**src/rtl/led_pkg.sv**
```systemverilog
// Shared types and constants for the LED duty-cycle sequencer.
package led_pkg;

   typedef enum logic [1:0] {
      MANUAL,
      AUTO_UP,
      AUTO_DOWN,
      TOGGLE_WAIT
   } state_e;

   localparam logic MODE_MANUAL = 1'b0;
   localparam logic MODE_AUTO   = 1'b1;

   localparam logic [1:0] KEY_NONE = 2'b00;
   localparam logic [1:0] KEY_UP   = 2'b01;
   localparam logic [1:0] KEY_DN   = 2'b10;
   localparam logic [1:0] KEY_BOTH = 2'b11;

endpackage

```
**src/rtl/key_debounce.sv**
```systemverilog
// Single-bit key conditioner: 2-flop synchroniser followed by a stability counter.
module key_debounce #(
   parameter int unsigned DEB_CYC = 65536
) (
   input  logic clk,
   input  logic rst_n,
   input  logic raw,
   output logic clean
);

   localparam int unsigned CW = (DEB_CYC > 1) ? $clog2(DEB_CYC + 1) : 1;
   localparam logic [CW-1:0] CNT_LAST = CW'(DEB_CYC - 1);

   logic          sync1_q;
   logic          sync2_q;
   logic          clean_q;
   logic [CW-1:0] cnt_q;

   // Counter tracks consecutive clocks of disagreement; any agreement restarts it.
   always_ff @(posedge clk or negedge rst_n) begin
      if (!rst_n) begin
         sync1_q <= 1'b0;
         sync2_q <= 1'b0;
         clean_q <= 1'b0;
         cnt_q   <= '0;
      end else begin
         sync1_q <= raw;
         sync2_q <= sync1_q;
         if (sync2_q == clean_q) begin
            cnt_q <= '0;
         end else if (cnt_q == CNT_LAST) begin
            clean_q <= sync2_q;
            cnt_q   <= '0;
         end else begin
            cnt_q <= cnt_q + 1'b1;
         end
      end
   end

   assign clean = clean_q;

endmodule

```
**src/rtl/led_duty_sequencer.sv**
```systemverilog
// Duty setpoint sequencer: debounced keys, slow step tick, manual/auto breathing FSM.
module led_duty_sequencer
   import led_pkg::*;
#(
   parameter int unsigned DUTY_W     = 10,
   parameter int unsigned STEP       = 1,
   parameter int unsigned TICK_DIV   = 32768,
   parameter int unsigned DEB_CYC    = 65536,
   parameter int unsigned RESET_DUTY = 0
) (
   input  logic              clk,
   input  logic              rst_n,
   input  logic [1:0]        key,
   output logic [DUTY_W-1:0] duty,
   output logic              duty_upd,
   output logic              mode,
   output logic              at_limit
);

   localparam int unsigned PW = (TICK_DIV > 1) ? $clog2(TICK_DIV) : 1;
   localparam logic [PW-1:0]     PRESC_LAST = PW'(TICK_DIV - 1);
   localparam logic [DUTY_W-1:0] DUTY_MAX   = {DUTY_W{1'b1}};
   localparam logic [DUTY_W:0]   MAX_X      = {1'b0, DUTY_MAX};
   localparam logic [DUTY_W:0]   STEP_X     = (DUTY_W + 1)'(STEP);

   logic [1:0]        kd;
   logic [PW-1:0]     presc_q;
   logic              tick;
   logic [DUTY_W:0]   sum_x;
   logic [DUTY_W-1:0] duty_up;
   logic [DUTY_W-1:0] duty_dn;

   state_e            state_q;
   logic [DUTY_W-1:0] duty_q;
   logic              mode_q;
   logic              upd_q;
   logic              tgt_auto_q;

   key_debounce #(
      .DEB_CYC (DEB_CYC)
   ) u_deb_up (
      .clk   (clk),
      .rst_n (rst_n),
      .raw   (key[0]),
      .clean (kd[0])
   );

   key_debounce #(
      .DEB_CYC (DEB_CYC)
   ) u_deb_dn (
      .clk   (clk),
      .rst_n (rst_n),
      .raw   (key[1]),
      .clean (kd[1])
   );

   always_ff @(posedge clk or negedge rst_n) begin
      if (!rst_n) begin
         presc_q <= '0;
      end else if (tick) begin
         presc_q <= '0;
      end else begin
         presc_q <= presc_q + 1'b1;
      end
   end

   assign tick = (presc_q == PRESC_LAST);

   // One extra bit keeps the saturation compare free of wrap-around.
   always_comb begin
      sum_x   = {1'b0, duty_q} + STEP_X;
      duty_up = (sum_x > MAX_X) ? DUTY_MAX : sum_x[DUTY_W-1:0];
      duty_dn = ({1'b0, duty_q} >= STEP_X) ? (duty_q - STEP_X[DUTY_W-1:0]) : '0;
   end

   always_ff @(posedge clk or negedge rst_n) begin
      if (!rst_n) begin
         state_q    <= MANUAL;
         duty_q     <= DUTY_W'(RESET_DUTY);
         mode_q     <= MODE_MANUAL;
         upd_q      <= 1'b0;
         tgt_auto_q <= 1'b0;
      end else begin
         upd_q <= 1'b0;
         if (tick) begin
            unique case (state_q)
               MANUAL: begin
                  case (kd)
                     KEY_UP: begin
                        duty_q <= duty_up;
                        upd_q  <= (duty_up != duty_q);
                     end
                     KEY_DN: begin
                        duty_q <= duty_dn;
                        upd_q  <= (duty_dn != duty_q);
                     end
                     KEY_BOTH: begin
                        state_q    <= TOGGLE_WAIT;
                        tgt_auto_q <= 1'b1;
                     end
                     default: ;
                  endcase
               end
               AUTO_UP: begin
                  if (kd == KEY_BOTH) begin
                     state_q    <= TOGGLE_WAIT;
                     tgt_auto_q <= 1'b0;
                  end else begin
                     duty_q <= duty_up;
                     upd_q  <= (duty_up != duty_q);
                     if (duty_up == DUTY_MAX) begin
                        state_q <= AUTO_DOWN;
                     end
                  end
               end
               AUTO_DOWN: begin
                  if (kd == KEY_BOTH) begin
                     state_q    <= TOGGLE_WAIT;
                     tgt_auto_q <= 1'b0;
                  end else begin
                     duty_q <= duty_dn;
                     upd_q  <= (duty_dn != duty_q);
                     if (duty_dn == '0) begin
                        state_q <= AUTO_UP;
                     end
                  end
               end
               TOGGLE_WAIT: begin
                  // Only a full release commits the toggle, so a held pair never re-fires.
                  if (kd == KEY_NONE) begin
                     if (tgt_auto_q) begin
                        state_q <= AUTO_UP;
                        mode_q  <= MODE_AUTO;
                     end else begin
                        state_q <= MANUAL;
                        mode_q  <= MODE_MANUAL;
                     end
                  end
               end
            endcase
         end
      end
   end

   assign duty     = duty_q;
   assign duty_upd = upd_q;
   assign mode     = mode_q;
   assign at_limit = (duty_q == '0) || (duty_q == DUTY_MAX);

endmodule

```
**config.mk**
```make
export PLATFORM = asap7
export DESIGN_NAME = led_duty_sequencer
export DESIGN_NICKNAME = d
export VERILOG_FILES = /design/src/rtl/led_pkg.sv /design/src/rtl/key_debounce.sv /design/src/rtl/led_duty_sequencer.sv
export SDC_FILE = /design/constraint.sdc
export NUM_CORES = 1
export LEC_CHECK = 0
export ABC_AREA = 1
export BUFFER_PORTS_ARGS = -buffer_cell BUFx2_ASAP7_75t_R
export CELL_PAD_IN_SITES_DETAIL_PLACEMENT = 1
export CELL_PAD_IN_SITES_GLOBAL_PLACEMENT = 1
export CORE_UTILIZATION = 45
export CORNER = TC
export CTS_CLUSTER_DIAMETER = 20
export CTS_CLUSTER_SIZE = 40
export DETAILED_ROUTE_END_ITERATION = 10
export PLACE_DENSITY = 0.71
export SLEW_MARGIN = 0
export SYNTH_ARGS = -nofsm -noshare
export SYNTH_HDL_FRONTEND = slang
export SYNTH_SLANG_ARGS = --single-unit
```
**constraint.sdc**
```tcl
# times in ps, capacitances in fF
create_clock -name clk -period 890 [get_ports clk]
set_clock_uncertainty 15 [all_clocks]
set_input_delay 178 -clock clk [delete_from_list [all_inputs] [get_ports clk]]
set_output_delay 178 -clock clk [all_outputs]
set_load 2 [all_outputs]
```
==> summary.md, run 1 <==
| Metric | Value |
|---|---|
| Initial drt markers | `113` |
| Max VDD drop | `705 uV` |
| Critical path data required time | `697 ps` |
| Hold-fix buffer count after cts | `0` |
| RSZ-0062 raised after global routing | `no` |
| CP Launch Type | `flop` |
| Max Clk Rate | `1.91 GHz` |
| Core Box Area | `131 um^2` |
| Reg-to-reg endpoint | `duty[8]$_DFFE_PN0P_` |
| Worst Hold Endpoint | `u_deb_dn.sync2_q$_DFF_PN0_` |
| Clk buf depth | `2` |
| Clock Pin Slew Worst Setup and Hold Paths | `21 ps` |
| Mapped Area | `60.4 um^2` |
| Dpl hpwl | `672 um` |
| Cell Count, Final, Fillers Out | `590` |
| Post-detailed-route count of antenna-violating nets | `0` |
| Tot GR Track Use | `6.72%` |
| Global-route wire length before repair | `1.60 mm` |
| Die Footprint | `185 um^2` |
| CTS resizes | `0` |
| TritonCTS Buffers | `9` |
| RePlAce Congestion | `0.529` |
| Share of the synthesized area in the top cell type | `43.9%` |
| Layout Nets | `508` |
| Drt wl/cell | `1.57 um` |
| Residual DRC | `0` |
| Crit path cell chain | `AND2x2, NAND2x1, NOR2x2, NAND2x2, NOR2x1, INVx1, NAND2x1, BUFx2` |
| Largest net degree at the start of global routing | `71` |
| Post-Synthesis Cells | `418` |
| Final Cycle Share | `58.9%` |
| Setup slack, reg-to-reg | `489 ps` |
| Most common cell in the netlist | `DFFASRHQNx1` |
| Crit-path max FO | `6` |
| Worst Reg-to-Reg Cells | `8` |
| Area contributors post-synth | `DFFASRHQNx1 44%, NAND2x1 6.5%, NOR2x1 6.2%` |
| Avg Cell Area, Syn | `0.145 um^2` |
| Buffers on Ports | `16` |
| Hold path startpoint | `u_deb_dn.sync1_q$_DFF_PN0_` |
| Clock Latency Late Sink | `63 ps` |
| Synth top cells by count | `70 x DFFASRHQNx1, 56 x INVx1, 45 x NAND2x1, 43 x NOR2x1, 25 x AND3x1` |
| Sequential element share of the synthesized area | `43.9%` |
| Worst reg2reg startpoint | `u_deb_dn.clean$_DFFE_PN0P_` |
| Initial Utilization | `46.1%` |
| Site Rows | `42` |
| Ports | `17` |
| Via count | `3640` |
| Fin Setup TNS | `0 ps` |
| Worst-margin pin slew | `234 ps` |
| Leading area contributor after synthesis | `DFFASRHQNx1` |
| Die width | `13.6 um` |
| Top FF cell, synth | `DFFASRHQNx1` |
| Ant diodes | `0` |
| Hold Path Depth | `1` |
| Post-synth ARST share | `100%` |
| Outcome | `complete, no violations` |
| Synth warn | `1` |
| Root Buffer | `BUFx4` |
| CP max stage cell | `DFFASRHQNx1` |
| Post-CTS Setup Bufs | `0` |
| Sink Count | `70` |
| DP Cell Count | `577` |
| CTS tree | `done` |
| DRT Pass-1 Iters | `3` |
| Fillers | `913` |
| Final instance area | `67.3 um^2` |
| DP Area | `65.9 um^2` |
| Setup Crit Path Kind | `flop to primary output` |
| HP Class | `flop to flop` |
| Number of global-route vias before repair | `3567` |
| Leak | `47.8 nW` |
| Worst setup EP type | `primary output` |
| Die height | `13.6 um` |
| Min cycle time layout | `524 ps` |
| Max Slew Vio Count | `0` |
| Max transition margin | `27.0%` |
| Final Util | `51.3%` |
| Peak per-stage delay on the critical path | `86 ps` |
| # setup viols final | `0` |
| Yosys reg bits | `70` |
| # H-tree levels | `3` |
| WP data arrival | `331 ps` |
| Synthesis-to-finish area growth | `11.4%` |
| Share of cells above drive strength 1 | `20.8%` |
| Via density | `6.17` |
| Power Density | `1790 nW/um^2` |
| Final wirelength | `928 um` |
| Crit-path most repeated cell | `NAND2x1` |
| Max-Cap Viols | `0` |
| Number of hold violations in the final report | `0` |
| Unique cell type count in the Yosys netlist | `32` |
| GRT overflow | `0` |
==> where the power goes <==
group | internal (mW) | switching, mW | leakage [nW]
registers | 0.0545 | 0.000789 | 10.3
logic | 0.00135 | 0.00554 | 35.8
clock network | 0.0273 | 0.0307 | 1.72
total | 0.0831 | 0.0370 | 47.8
==> per-layer routing <==
layer	global-route usage, %	routed length [um]	up-vias
M4	1.67	35	24
M7	0	0	-
M5	2.62	23	2
M1	-	-	1426
M3	13.4	467	91
M2	15.2	402	2097
M6	0	0	0
==> cells by family (layout without fill, tap and decap cells) <==
kind of cell           after synthesis  after routing  share of synthesized area (%)
flip-flops                          70             70                           43.9
XOR/XNOR                            19             19                           5.04
other                                1             70                         0.0724
AND/OR/NAND/NOR                    178            178                           30.4
AO/OA/AOI/OAI                       78             78                           13.9
buffers and inverters               72             91                           6.64
==> worst max path at each step <==
stage,from,end,slack (ps)
2_1_floorplan,duty[1]$_DFFE_PN0P_,at_limit,470
3_3_place_gp,duty[1]$_DFFE_PN0P_,at_limit,440
3_5_place_dp,duty[1]$_DFFE_PN0P_,at_limit,434
4_1_cts,duty[1]$_DFFE_PN0P_,at_limit,363
5_1_grt,duty[1]$_DFFE_PN0P_,at_limit,353
6_report,duty[1]$_DFFE_PN0P_,at_limit,366
==> stage by stage <==
step                      total power [mW]  setup WS [ps]  hold WS [ps]
after floorplan                     0.0615            470          31.6
after global placement              0.0638            440          32.3
after detailed placement            0.0639            434          32.9
after CTS                            0.121            363          32.4
after global routing                 0.125            353          34.9
final                                0.120            366          32.2
==> registers in the layout, indices dropped and copies added, names as in the netlist <==
name and flops:
u_deb_dn.cnt_q 17, u_deb_up.cnt_q 17, presc_q 15, duty 10
state_q 2, duty_upd 1, mode 1, tgt_auto_q 1
u_deb_dn.clean 1, u_deb_dn.sync1_q 1, u_deb_dn.sync2_q 1, u_deb_up.clean 1
u_deb_up.sync1_q 1, u_deb_up.sync2_q 1
==> cells in the final DEF (no fill, tap or decap), types with 2 or more instances in the layout <==
cell and n:
NAND2x2 5, XOR2x2 18, NAND3x1 6, BUFx2 17, OR2x2 3, AOI21x1 16, INVx2 5, TIEHIx1 70
NAND2x1 45, OAI21x1 20, BUFx4 9, NOR3x2 3, NOR3x1 5, AND3x1 25, OA21x2 11, AO22x1 4
OR4x1 3, INVx1 56, BUFx8 2, NOR2x2 7, DFFASRHQNx1 70, AO21x1 24, NOR2x1 43, AND2x2 16
OR3x1 12, NAND3x2 3
==> worst max-delay path: cells and delay by family (launching register included) <==
kind,cells,cell delay (ps)
buf+inv,2,38
flops,1,86
simple gates,6,144
==> layout make-up <==
class                           count  area, um^2  share of cell area, %
Clock buffer                       12        1.34                   1.99
Clock inverter                      1      0.0875                  0.130
Inverter                           61        2.74                   4.07
Multi-Input combinational cell    275        29.8                   44.3
Sequential cell                    70        26.5                   39.4
Tap cell                           84        2.45                   3.64
Tie cell                           70        3.06                   4.55
Timing Repair Buffer               17        1.25                   1.86
Power figures use the tool's default switching activity.
==> run 2: changes to the inputs <==
--- a/config.mk
+++ b/config.mk
@@ -5,7 +5,7 @@
 export SDC_FILE = /design/constraint.sdc
 export NUM_CORES = 1
 export LEC_CHECK = 0
-export ABC_AREA = 1
+export ABC_AREA = 0
 export BUFFER_PORTS_ARGS = -buffer_cell BUFx2_ASAP7_75t_R
 export CELL_PAD_IN_SITES_DETAIL_PLACEMENT = 1
 export CELL_PAD_IN_SITES_GLOBAL_PLACEMENT = 1
==> constraint.sdc (replaced) <==
# times in ps, capacitances in fF
create_clock -name clk -period 520 [get_ports clk]
set_clock_uncertainty 15 [all_clocks]
set_input_delay 104 -clock clk [delete_from_list [all_inputs] [get_ports clk]]
set_output_delay 104 -clock clk [all_outputs]
set_load 2 [all_outputs]
==> run 2 against run 1 <==
Against the previous run:
- utilization grew 0.72 points
- wire length down 0.86%
- flip-flop and latch count did not move
- critical endpoint unchanged
- largest cell class is now registers
- largest power group unchanged
==> summary.md, run 2 <==
| Metric | Value |
|---|---|
| CP Launch Type | `flop (unchanged)` |
| Crit-path max FO | `9 (was 6)` |
| Int Pwr | `0.149 mW (was 0.0831 mW)` |
| Number of hold violations in the final report | `0 (unchanged)` |
| Residual DRC | `0 (unchanged)` |
| Clock share of power | `50.5% (was 48.2%)` |
| # setup viols final | `0 (unchanged)` |
| Yosys reg bits | `70 (unchanged)` |
| Clock Latency Late Sink | `63 ps (about the same)` |
| Regs by FF count | `u_deb_dn.cnt_q: 17 flops, u_deb_up.cnt_q: 17 flops, presc_q: 15 flops (unchanged)` |
| Mapped Area | `54.2 um^2 (was 60.4 um^2)` |
| Combinational power share | `5.4% (was 5.8%)` |
| M3 GRT Util | `14.6% (was 13.4%)` |
| Via density | `6.75 (was 6.17)` |
| HP Class | `input pin to flop (was flop to flop)` |
| Power Density | `3520 nW/um^2 (was 1790 nW/um^2)` |
| CP max stage cell | `DFFASRHQNx1 (unchanged)` |
| Layout Nets | `443 (was 508)` |
| Clk buf depth | `2 (unchanged)` |
| Post-detailed-route count of antenna-violating nets | `0 (unchanged)` |
| Most Crowded Layer GR | `M2 (unchanged)` |
| Worst reg2reg startpoint | `presc_q[0]$_DFF_PN0_ (was u_deb_dn.clean$_DFFE_PN0P_)` |
| Hold path startpoint | `key[1] (was u_deb_dn.sync1_q$_DFF_PN0_)` |
| Peak per-stage delay on the critical path | `93 ps (was 86 ps)` |
| Leading area contributor after synthesis | `DFFASRHQNx1 (unchanged)` |
| Global Route M2 Usage | `16.7% (was 15.2%)` |
| Initial Utilization | `46.0% (was 46.1%)` |
| Critical path data required time | `401 ps (was 697 ps)` |
| Largest net degree at the start of global routing | `44 (was 71)` |
| Ports | `17 (unchanged)` |
| Core Box Area | `118 um^2 (was 131 um^2)` |
| Die width | `13.0 um (was 13.6 um)` |
| Die height | `13.0 um (was 13.6 um)` |
| Initial drt markers | `56 (was 113)` |
| Final instance area | `61.3 um^2 (was 67.3 um^2)` |
| Sink Count | `70 (unchanged)` |
| Leak | `44.7 nW (was 47.8 nW)` |
| RePlAce Congestion | `0.517 (was 0.529)` |
| Drt wl/cell | `1.76 um (was 1.57 um)` |
| Area of the multi-input gates | `25.5 um^2 (was 29.8 um^2)` |
| Buffers on Ports | `16 (unchanged)` |
| Post-CTS Setup Bufs | `0 (unchanged)` |
| Max Slew Vio Count | `0 (unchanged)` |
| Sw Pwr | `0.0664 mW (was 0.0370 mW)` |
| Final wirelength | `920 um (was 928 um)` |
| Fin Setup TNS | `0 ps (unchanged)` |
| Synth top cells by count | `70 x DFFASRHQNx1, 37 x AND3x1, 29 x NAND2x1, 26 x OR3x1, 20 x INVx1 (was 70 x DFFASRHQNx1, 56 x INVx1, 45 x NAND2x1, 43 x NOR2x1, 25 x AND3x1)` |
| DP Area | `59.6 um^2 (was 65.9 um^2)` |
| Worst setup EP type | `primary output (unchanged)` |
| Top FF cell, synth | `DFFASRHQNx1 (unchanged)` |
| Unique cell type count in the Yosys netlist | `29 (was 32)` |
| Avg Cell Area, Syn | `0.151 um^2 (was 0.145 um^2)` |
| Ant diodes | `0 (unchanged)` |
| Sequential share of power | `44.1% (was 46.0%)` |
| Max Clk Rate | `2.27 GHz` |
| Hold-fix buffer count after cts | `0 (unchanged)` |
| Outcome | `complete, no violations (unchanged)` |
| Most common cell in the netlist | `DFFASRHQNx1 (unchanged)` |
| Reg-to-reg endpoint | `duty[0]$_DFFE_PN0P_ (was duty[8]$_DFFE_PN0P_)` |
| Share of cells above drive strength 1 | `22.3% (was 20.8%)` |
| CP startpoint | `duty[4]$_DFFE_PN0P_ (was duty[1]$_DFFE_PN0P_)` |
| M4 global-route usage | `2.06% (was 1.67%)` |
| Synthesis-to-finish area growth | `13.1% (was 11.4%)` |
| Root Buffer | `BUFx4 (unchanged)` |
| Share of the synthesized area in the top cell type | `48.9% (was 43.9%)` |
| GRT overflow | `0 (unchanged)` |
| Synth warn | `1 (unchanged)` |
| Dpl hpwl | `644 um (was 672 um)` |
| Post-synth ARST share | `100% (unchanged)` |
| Max transition margin | `40.5% (was 27.0%)` |
| Site Rows | `40 (was 42)` |
| DRT Pass-1 Iters | `4 (was 3)` |
| CTS resizes | `0 (unchanged)` |
| Die Footprint | `168 um^2 (was 185 um^2)` |
| Commonest cells after routing, fill and taps aside | `70 x DFFASRHQNx1, 70 x TIEHIx1, 37 x AND3x1, 29 x NAND2x1, 26 x OR3x1 (was 70 x DFFASRHQNx1, 70 x TIEHIx1, 56 x INVx1, 45 x NAND2x1, 43 x NOR2x1)` |
| # H-tree levels | `3 (unchanged)` |
| Area contributors post-synth | `DFFASRHQNx1 49%, AND3x1 6.0%, XOR2x2 4.7% (was DFFASRHQNx1 44%, NAND2x1 6.5%, NOR2x1 6.2%)` |
| Setup slack, reg-to-reg | `122 ps (was 489 ps)` |
| WP data arrival | `321 ps (was 331 ps)` |
| Max VDD drop | `2590 uV (was 705 uV)` |
| Hold Path Depth | `1 (unchanged)` |
| Worst Hold Endpoint | `u_deb_dn.sync1_q$_DFF_PN0_ (was u_deb_dn.sync2_q$_DFF_PN0_)` |
| TritonCTS Buffers | `9 (unchanged)` |
| Clock Pin Slew Worst Setup and Hold Paths | `22 ps (was 21 ps)` |
| Global-route wire length before repair | `1.61 mm (was 1.60 mm)` |
| Tot GR Track Use | `7.32% (was 6.72%)` |
| Max-Cap Viols | `0 (unchanged)` |
| Number of global-route vias before repair | `3418 (was 3567)` |
| Sequential element share of the synthesized area | `48.9% (was 43.9%)` |
| Worst Reg-to-Reg Cells | `6 (was 8)` |
| Via count | `3535 (was 3640)` |
| CTS tree | `done (unchanged)` |
| Setup Crit Path Kind | `flop to primary output (unchanged)` |
| RSZ-0062 raised after global routing | `no (unchanged)` |
| Worst-margin pin slew | `190 ps (was 234 ps)` |
| Sw Ratio | `30.8% (about the same)` |
| Min cycle time layout | `440 ps` |
| Crit path cell chain | `OR5x1, OR3x1, NAND2x1, BUFx2 (was AND2x2, NAND2x1, NOR2x2, NAND2x2, NOR2x1, INVx1, NAND2x1, BUFx2)` |
| Final Cycle Share | `84.6%` |
| Post-Synthesis Cells | `359 (was 418)` |
| Fillers | `773 (was 913)` |
| FF/Latch Area | `26.5 um^2 (unchanged)` |
run 2: area by class of cell:
cell class              count  share of cell area, %
flip-flops and latches     70                   43.3
multi-input cells         251                   41.6
tie cells                  70                   4.99
well taps                  80                   3.80
clock buffers              14                   2.47
repair buffers             17                   2.14
inverters                  20                   1.43
clock inverters             2                  0.285
run 2: worst max-delay path: cells and delay by family (launching register included):
kind,cells,cell delay [ps]
buffers and inverters,1,25
and+or+nand+nor,3,138
DFF,1,93
run 2: worst max-delay path by stage:
stage / end / slack [ps] / cells after the start
6_report: at_limit / 80 / 4
3_5_place_dp: duty[0]$_DFFE_PN0P_ / 127 / 6
4_1_cts: at_limit / 78 / 4
2_1_floorplan: u_deb_dn.clean$_DFFE_PN0P_ / 162 / 6
3_3_place_gp: duty[0]$_DFFE_PN0P_ / 133 / 6
5_1_grt: at_limit / 68 / 4
run 2: logic make-up after synthesis:
kind of cell | share of synthesized area (%)
xor+xnor | 5.32
other cells | 0.0806
flops | 48.9
simple gates | 27.4
buf+inv | 3.92
compound gates | 14.3
run 2: through the flow:
step	utilization, %	power, mW	setup slack (ps)	hold slack (ps)	std cells
detailed placement	50.6	0.110	127	32.5	508
finish	52.1	0.216	80.0	24.6	524
global placement	50.6	0.110	133	32.4	508
floorplan	-	0.106	162	31.6	428
CTS	52.1	0.218	77.8	22.2	524
global route	52.1	0.225	68.5	19.3	524
run 2: power groups by stage:
| stage | clock network (mW) | registers (mW) | logic [mW] |
|---|---|---|---|
| floorplan | 0 | 0.0979 | 0.00769 |
| detailed placement | 0 | 0.0982 | 0.0116 |
| finish | 0.109 | 0.0952 | 0.0117 |
| global route | 0.117 | 0.0952 | 0.0127 |
| CTS | 0.111 | 0.0952 | 0.0117 |
| global placement | 0 | 0.0981 | 0.0116 |
run 2: layer usage:
| metal | part of all wire, % | wire length [um] |
|---|---|---|
| M5 | 2.6 | 24 |
| M3 | 51 | 470 |
| M2 | 40 | 370 |
| M4 | 6.0 | 55 |
| M6 | 0 | 0 |
| M7 | 0 | 0 |
==> run 3: changes to the inputs <==
--- a/config.mk
+++ b/config.mk
@@ -5,7 +5,7 @@
 export SDC_FILE = /design/constraint.sdc
 export NUM_CORES = 1
 export LEC_CHECK = 0
-export ABC_AREA = 0
+export ABC_AREA = 1
 export BUFFER_PORTS_ARGS = -buffer_cell BUFx2_ASAP7_75t_R
 export CELL_PAD_IN_SITES_DETAIL_PLACEMENT = 1
 export CELL_PAD_IN_SITES_GLOBAL_PLACEMENT = 1
==> constraint.sdc (replaced) <==
# times in ps, capacitances in fF
create_clock -name clk -period 410 [get_ports clk]
set_clock_uncertainty 15 [all_clocks]
set_input_delay 82 -clock clk [delete_from_list [all_inputs] [get_ports clk]]
set_output_delay 82 -clock clk [all_outputs]
set_load 2 [all_outputs]
==> run 3 against run 2 <==
Against the previous run:
- flip-flop and latch count is the same
- non-clock buffer count grew 19
- sequential share of layout area shrank 5.1 points
- global-route usage shrank 0.28 points
- count of clock-buffer cells in the layout grew 1
- via count grew 5.2%
==> summary.md, run 3 (synthesis results as in run 1) <==
| Metric | Value |
|---|---|
| Via density | `6.08 (was 6.75)` |
| Max Clk Rate | `2.55 GHz` |
| Setup slack, reg-to-reg | `61 ps (was 122 ps)` |
| Ant diodes | `0 (unchanged)` |
| Fin Setup TNS | `0 ps (unchanged)` |
| CP startpoint | `duty[1]$_DFFE_PN0P_ (was duty[4]$_DFFE_PN0P_)` |
| Final Util | `53.1% (was 52.1%)` |
| Worst-margin pin slew | `103 ps (was 190 ps)` |
| Power Density | `4150 nW/um^2 (was 3520 nW/um^2)` |
| Setup Crit Path Kind | `flop to primary output (unchanged)` |
| Core Box Area | `131 um^2 (was 118 um^2)` |
| Buffers on Ports | `16 (unchanged)` |
| Die height | `13.6 um (was 13.0 um)` |
| # setup viols final | `0 (unchanged)` |
| Pwr Total | `0.288 mW (was 0.216 mW)` |
| Global-route wire length before repair | `1.68 mm (was 1.61 mm)` |
| Ports | `17 (unchanged)` |
| Clock Latency Late Sink | `63 ps (about the same)` |
| WHS | `16.2 ps (was 24.6 ps)` |
| Max transition margin | `67.8% (was 40.5%)` |
| Clock Pin Slew Worst Setup and Hold Paths | `22 ps (about the same)` |
| Sink Count | `70 (unchanged)` |
| Site Rows | `42 (was 40)` |
| Commonest cells after routing, fill and taps aside | `70 x DFFASRHQNx1, 70 x TIEHIx1, 56 x INVx1, 45 x NAND2x1, 42 x NOR2x1 (was 70 x DFFASRHQNx1, 70 x TIEHIx1, 37 x AND3x1, 29 x NAND2x1, 26 x OR3x1)` |
| Max-Cap Viols | `0 (unchanged)` |
| CTS tree | `done (unchanged)` |
| Root Buffer | `BUFx4 (unchanged)` |
| Worst reg2reg startpoint | `presc_q[0]$_DFF_PN0_ (unchanged)` |
| Final instance area | `69.5 um^2 (was 61.3 um^2)` |
| Initial Utilization | `46.1% (was 46.0%)` |
| DP Area | `66.2 um^2 (was 59.6 um^2)` |
| Layout Nets | `527 (was 443)` |
| Final Cycle Share | `95.8%` |
| RSZ-0062 raised after global routing | `no (unchanged)` |
| Final wirelength | `961 um (was 920 um)` |
| WP data arrival | `296 ps (was 321 ps)` |
| Post-detailed-route count of antenna-violating nets | `0 (unchanged)` |
| Tot GR Track Use | `7.05% (was 7.32%)` |
| Min cycle time layout | `393 ps` |
| Die Footprint | `185 um^2 (was 168 um^2)` |
| Number of global-route vias before repair | `3688 (was 3418)` |
| Peak per-stage delay on the critical path | `67 ps (was 93 ps)` |
| TritonCTS Buffers | `9 (unchanged)` |
| # H-tree levels | `3 (unchanged)` |
| Crit path cell chain | `AND2x2, NAND2x1, NOR2x2, NAND2x2, NOR2x2, INVx1, NAND2x1, BUFx2 (was OR5x1, OR3x1, NAND2x1, BUFx2)` |
| Worst setup EP type | `primary output (unchanged)` |
| HP Class | `input pin to async pin (was input pin to flop)` |
| GRT overflow | `0 (unchanged)` |
| Clk buf depth | `2 (unchanged)` |
| Via count | `3719 (was 3535)` |
| Residual DRC | `0 (unchanged)` |
| CP Launch Type | `flop (unchanged)` |
| Max Slew Vio Count | `0 (unchanged)` |
| DRT Pass-1 Iters | `3 (was 4)` |
| Number of hold violations in the final report | `0 (unchanged)` |
| Top delay family on crit path | `simple AND/OR/NAND/NOR gates (unchanged)` |
| Leak | `52.4 nW (was 44.7 nW)` |
| Outcome | `complete, no violations (unchanged)` |
| Largest net degree at the start of global routing | `50 (was 44)` |
| RePlAce Congestion | `0.526 (was 0.517)` |
| Worst Path Buf+Inv | `2 (was 1)` |
| Crit-path max FO | `4 (was 9)` |
| Synthesis-to-finish area growth | `15.1% (was 13.1%)` |
| Reg-to-reg endpoint | `duty[6]$_DFFE_PN0P_ (was duty[0]$_DFFE_PN0P_)` |
| Die width | `13.6 um (was 13.0 um)` |
| Regs by FF count | `u_deb_dn.cnt_q: 17 flops, u_deb_up.cnt_q: 17 flops, presc_q: 15 flops (unchanged)` |
| CP max stage cell | `DFFASRHQNx1 (unchanged)` |
| Initial drt markers | `90 (was 56)` |
| Drt wl/cell | `1.57 um (was 1.76 um)` |
| Fillers | `932 (was 773)` |
| Worst Reg-to-Reg Cells | `10 (was 6)` |
| Dpl hpwl | `707 um (was 644 um)` |
| Max VDD drop | `1980 uV (was 2590 uV)` |
| Critical path data required time | `313 ps (was 401 ps)` |
| Share of cells above drive strength 1 | `24.2% (was 22.3%)` |
## run 3: worst reg2reg max path: stages, from the launching register on
cell and delay, ps:
DFFASRHQNx1 82, NOR2x2 24, NAND2x2 22, NOR3x2 20
NAND3x2 24, NOR3x2 23, NAND3x2 27, NOR2x1 15
BUFx3 43, NAND2x1 33, OAI21x1 14
## run 3: stage by stage
step | setup WS [ps] | cells
3_5_place_dp | 48.3 | 580
5_1_grt | 0.469 | 612
2_1_floorplan | 86.0 | 487
4_1_cts | 6.03 | 605
3_3_place_gp | 55.1 | 580
6_report | 17.3 | 612
## run 3: worst max-delay path by stage
stage	end	slack, ps	cells past startpoint
floorplan	at_limit	86	7
global placement	at_limit	55	8
detailed placement	at_limit	48	8
CTS	at_limit	6	8
global route	at_limit	0.5	8
finish	at_limit	17	8
## run 3: per-layer routing
metal | part of all wire, % | up-vias | routed length, um | global-route usage, %
M7 | 0 | - | 0 | 0
M1 | - | 1467 | - | -
M6 | 0 | 0 | 0 | 0
M3 | 52 | 100 | 495 | 14.5
M2 | 42 | 2128 | 399 | 15.7
M5 | 2.7 | 0 | 26 | 2.57
M4 | 4.1 | 24 | 39 | 1.74
## run 3: repair_timing
action / 4_1_cts / 5_1_grt
resized for setup: 0 / 1
setup endpoints to repair: 1 / 1
pin swaps: 0 / 3
hold endpoints to repair: 0 / 2
setup buffers: 9 / 5
hold buffers: 0 / 2
## run 3: final cells by class
type / instances / area, um^2 / share of cell area, %
tie: 70 / 3.06 / 4.40
clock inverter: 1 / 0.102 / 0.147
sequential: 70 / 26.5 / 38.2
clock buffer: 15 / 1.82 / 2.62
timing repair buffer: 36 / 2.95 / 4.24
tap: 84 / 2.45 / 3.52
multi-input combinational: 275 / 29.9 / 43.0
inverter: 61 / 2.74 / 3.94
## run 3: where the power goes
group	internal [mW]	switching, mW
Combinational	0.00334	0.0122
Clock	0.0821	0.0709
Sequential	0.118	0.00173
Total	0.204	0.0848
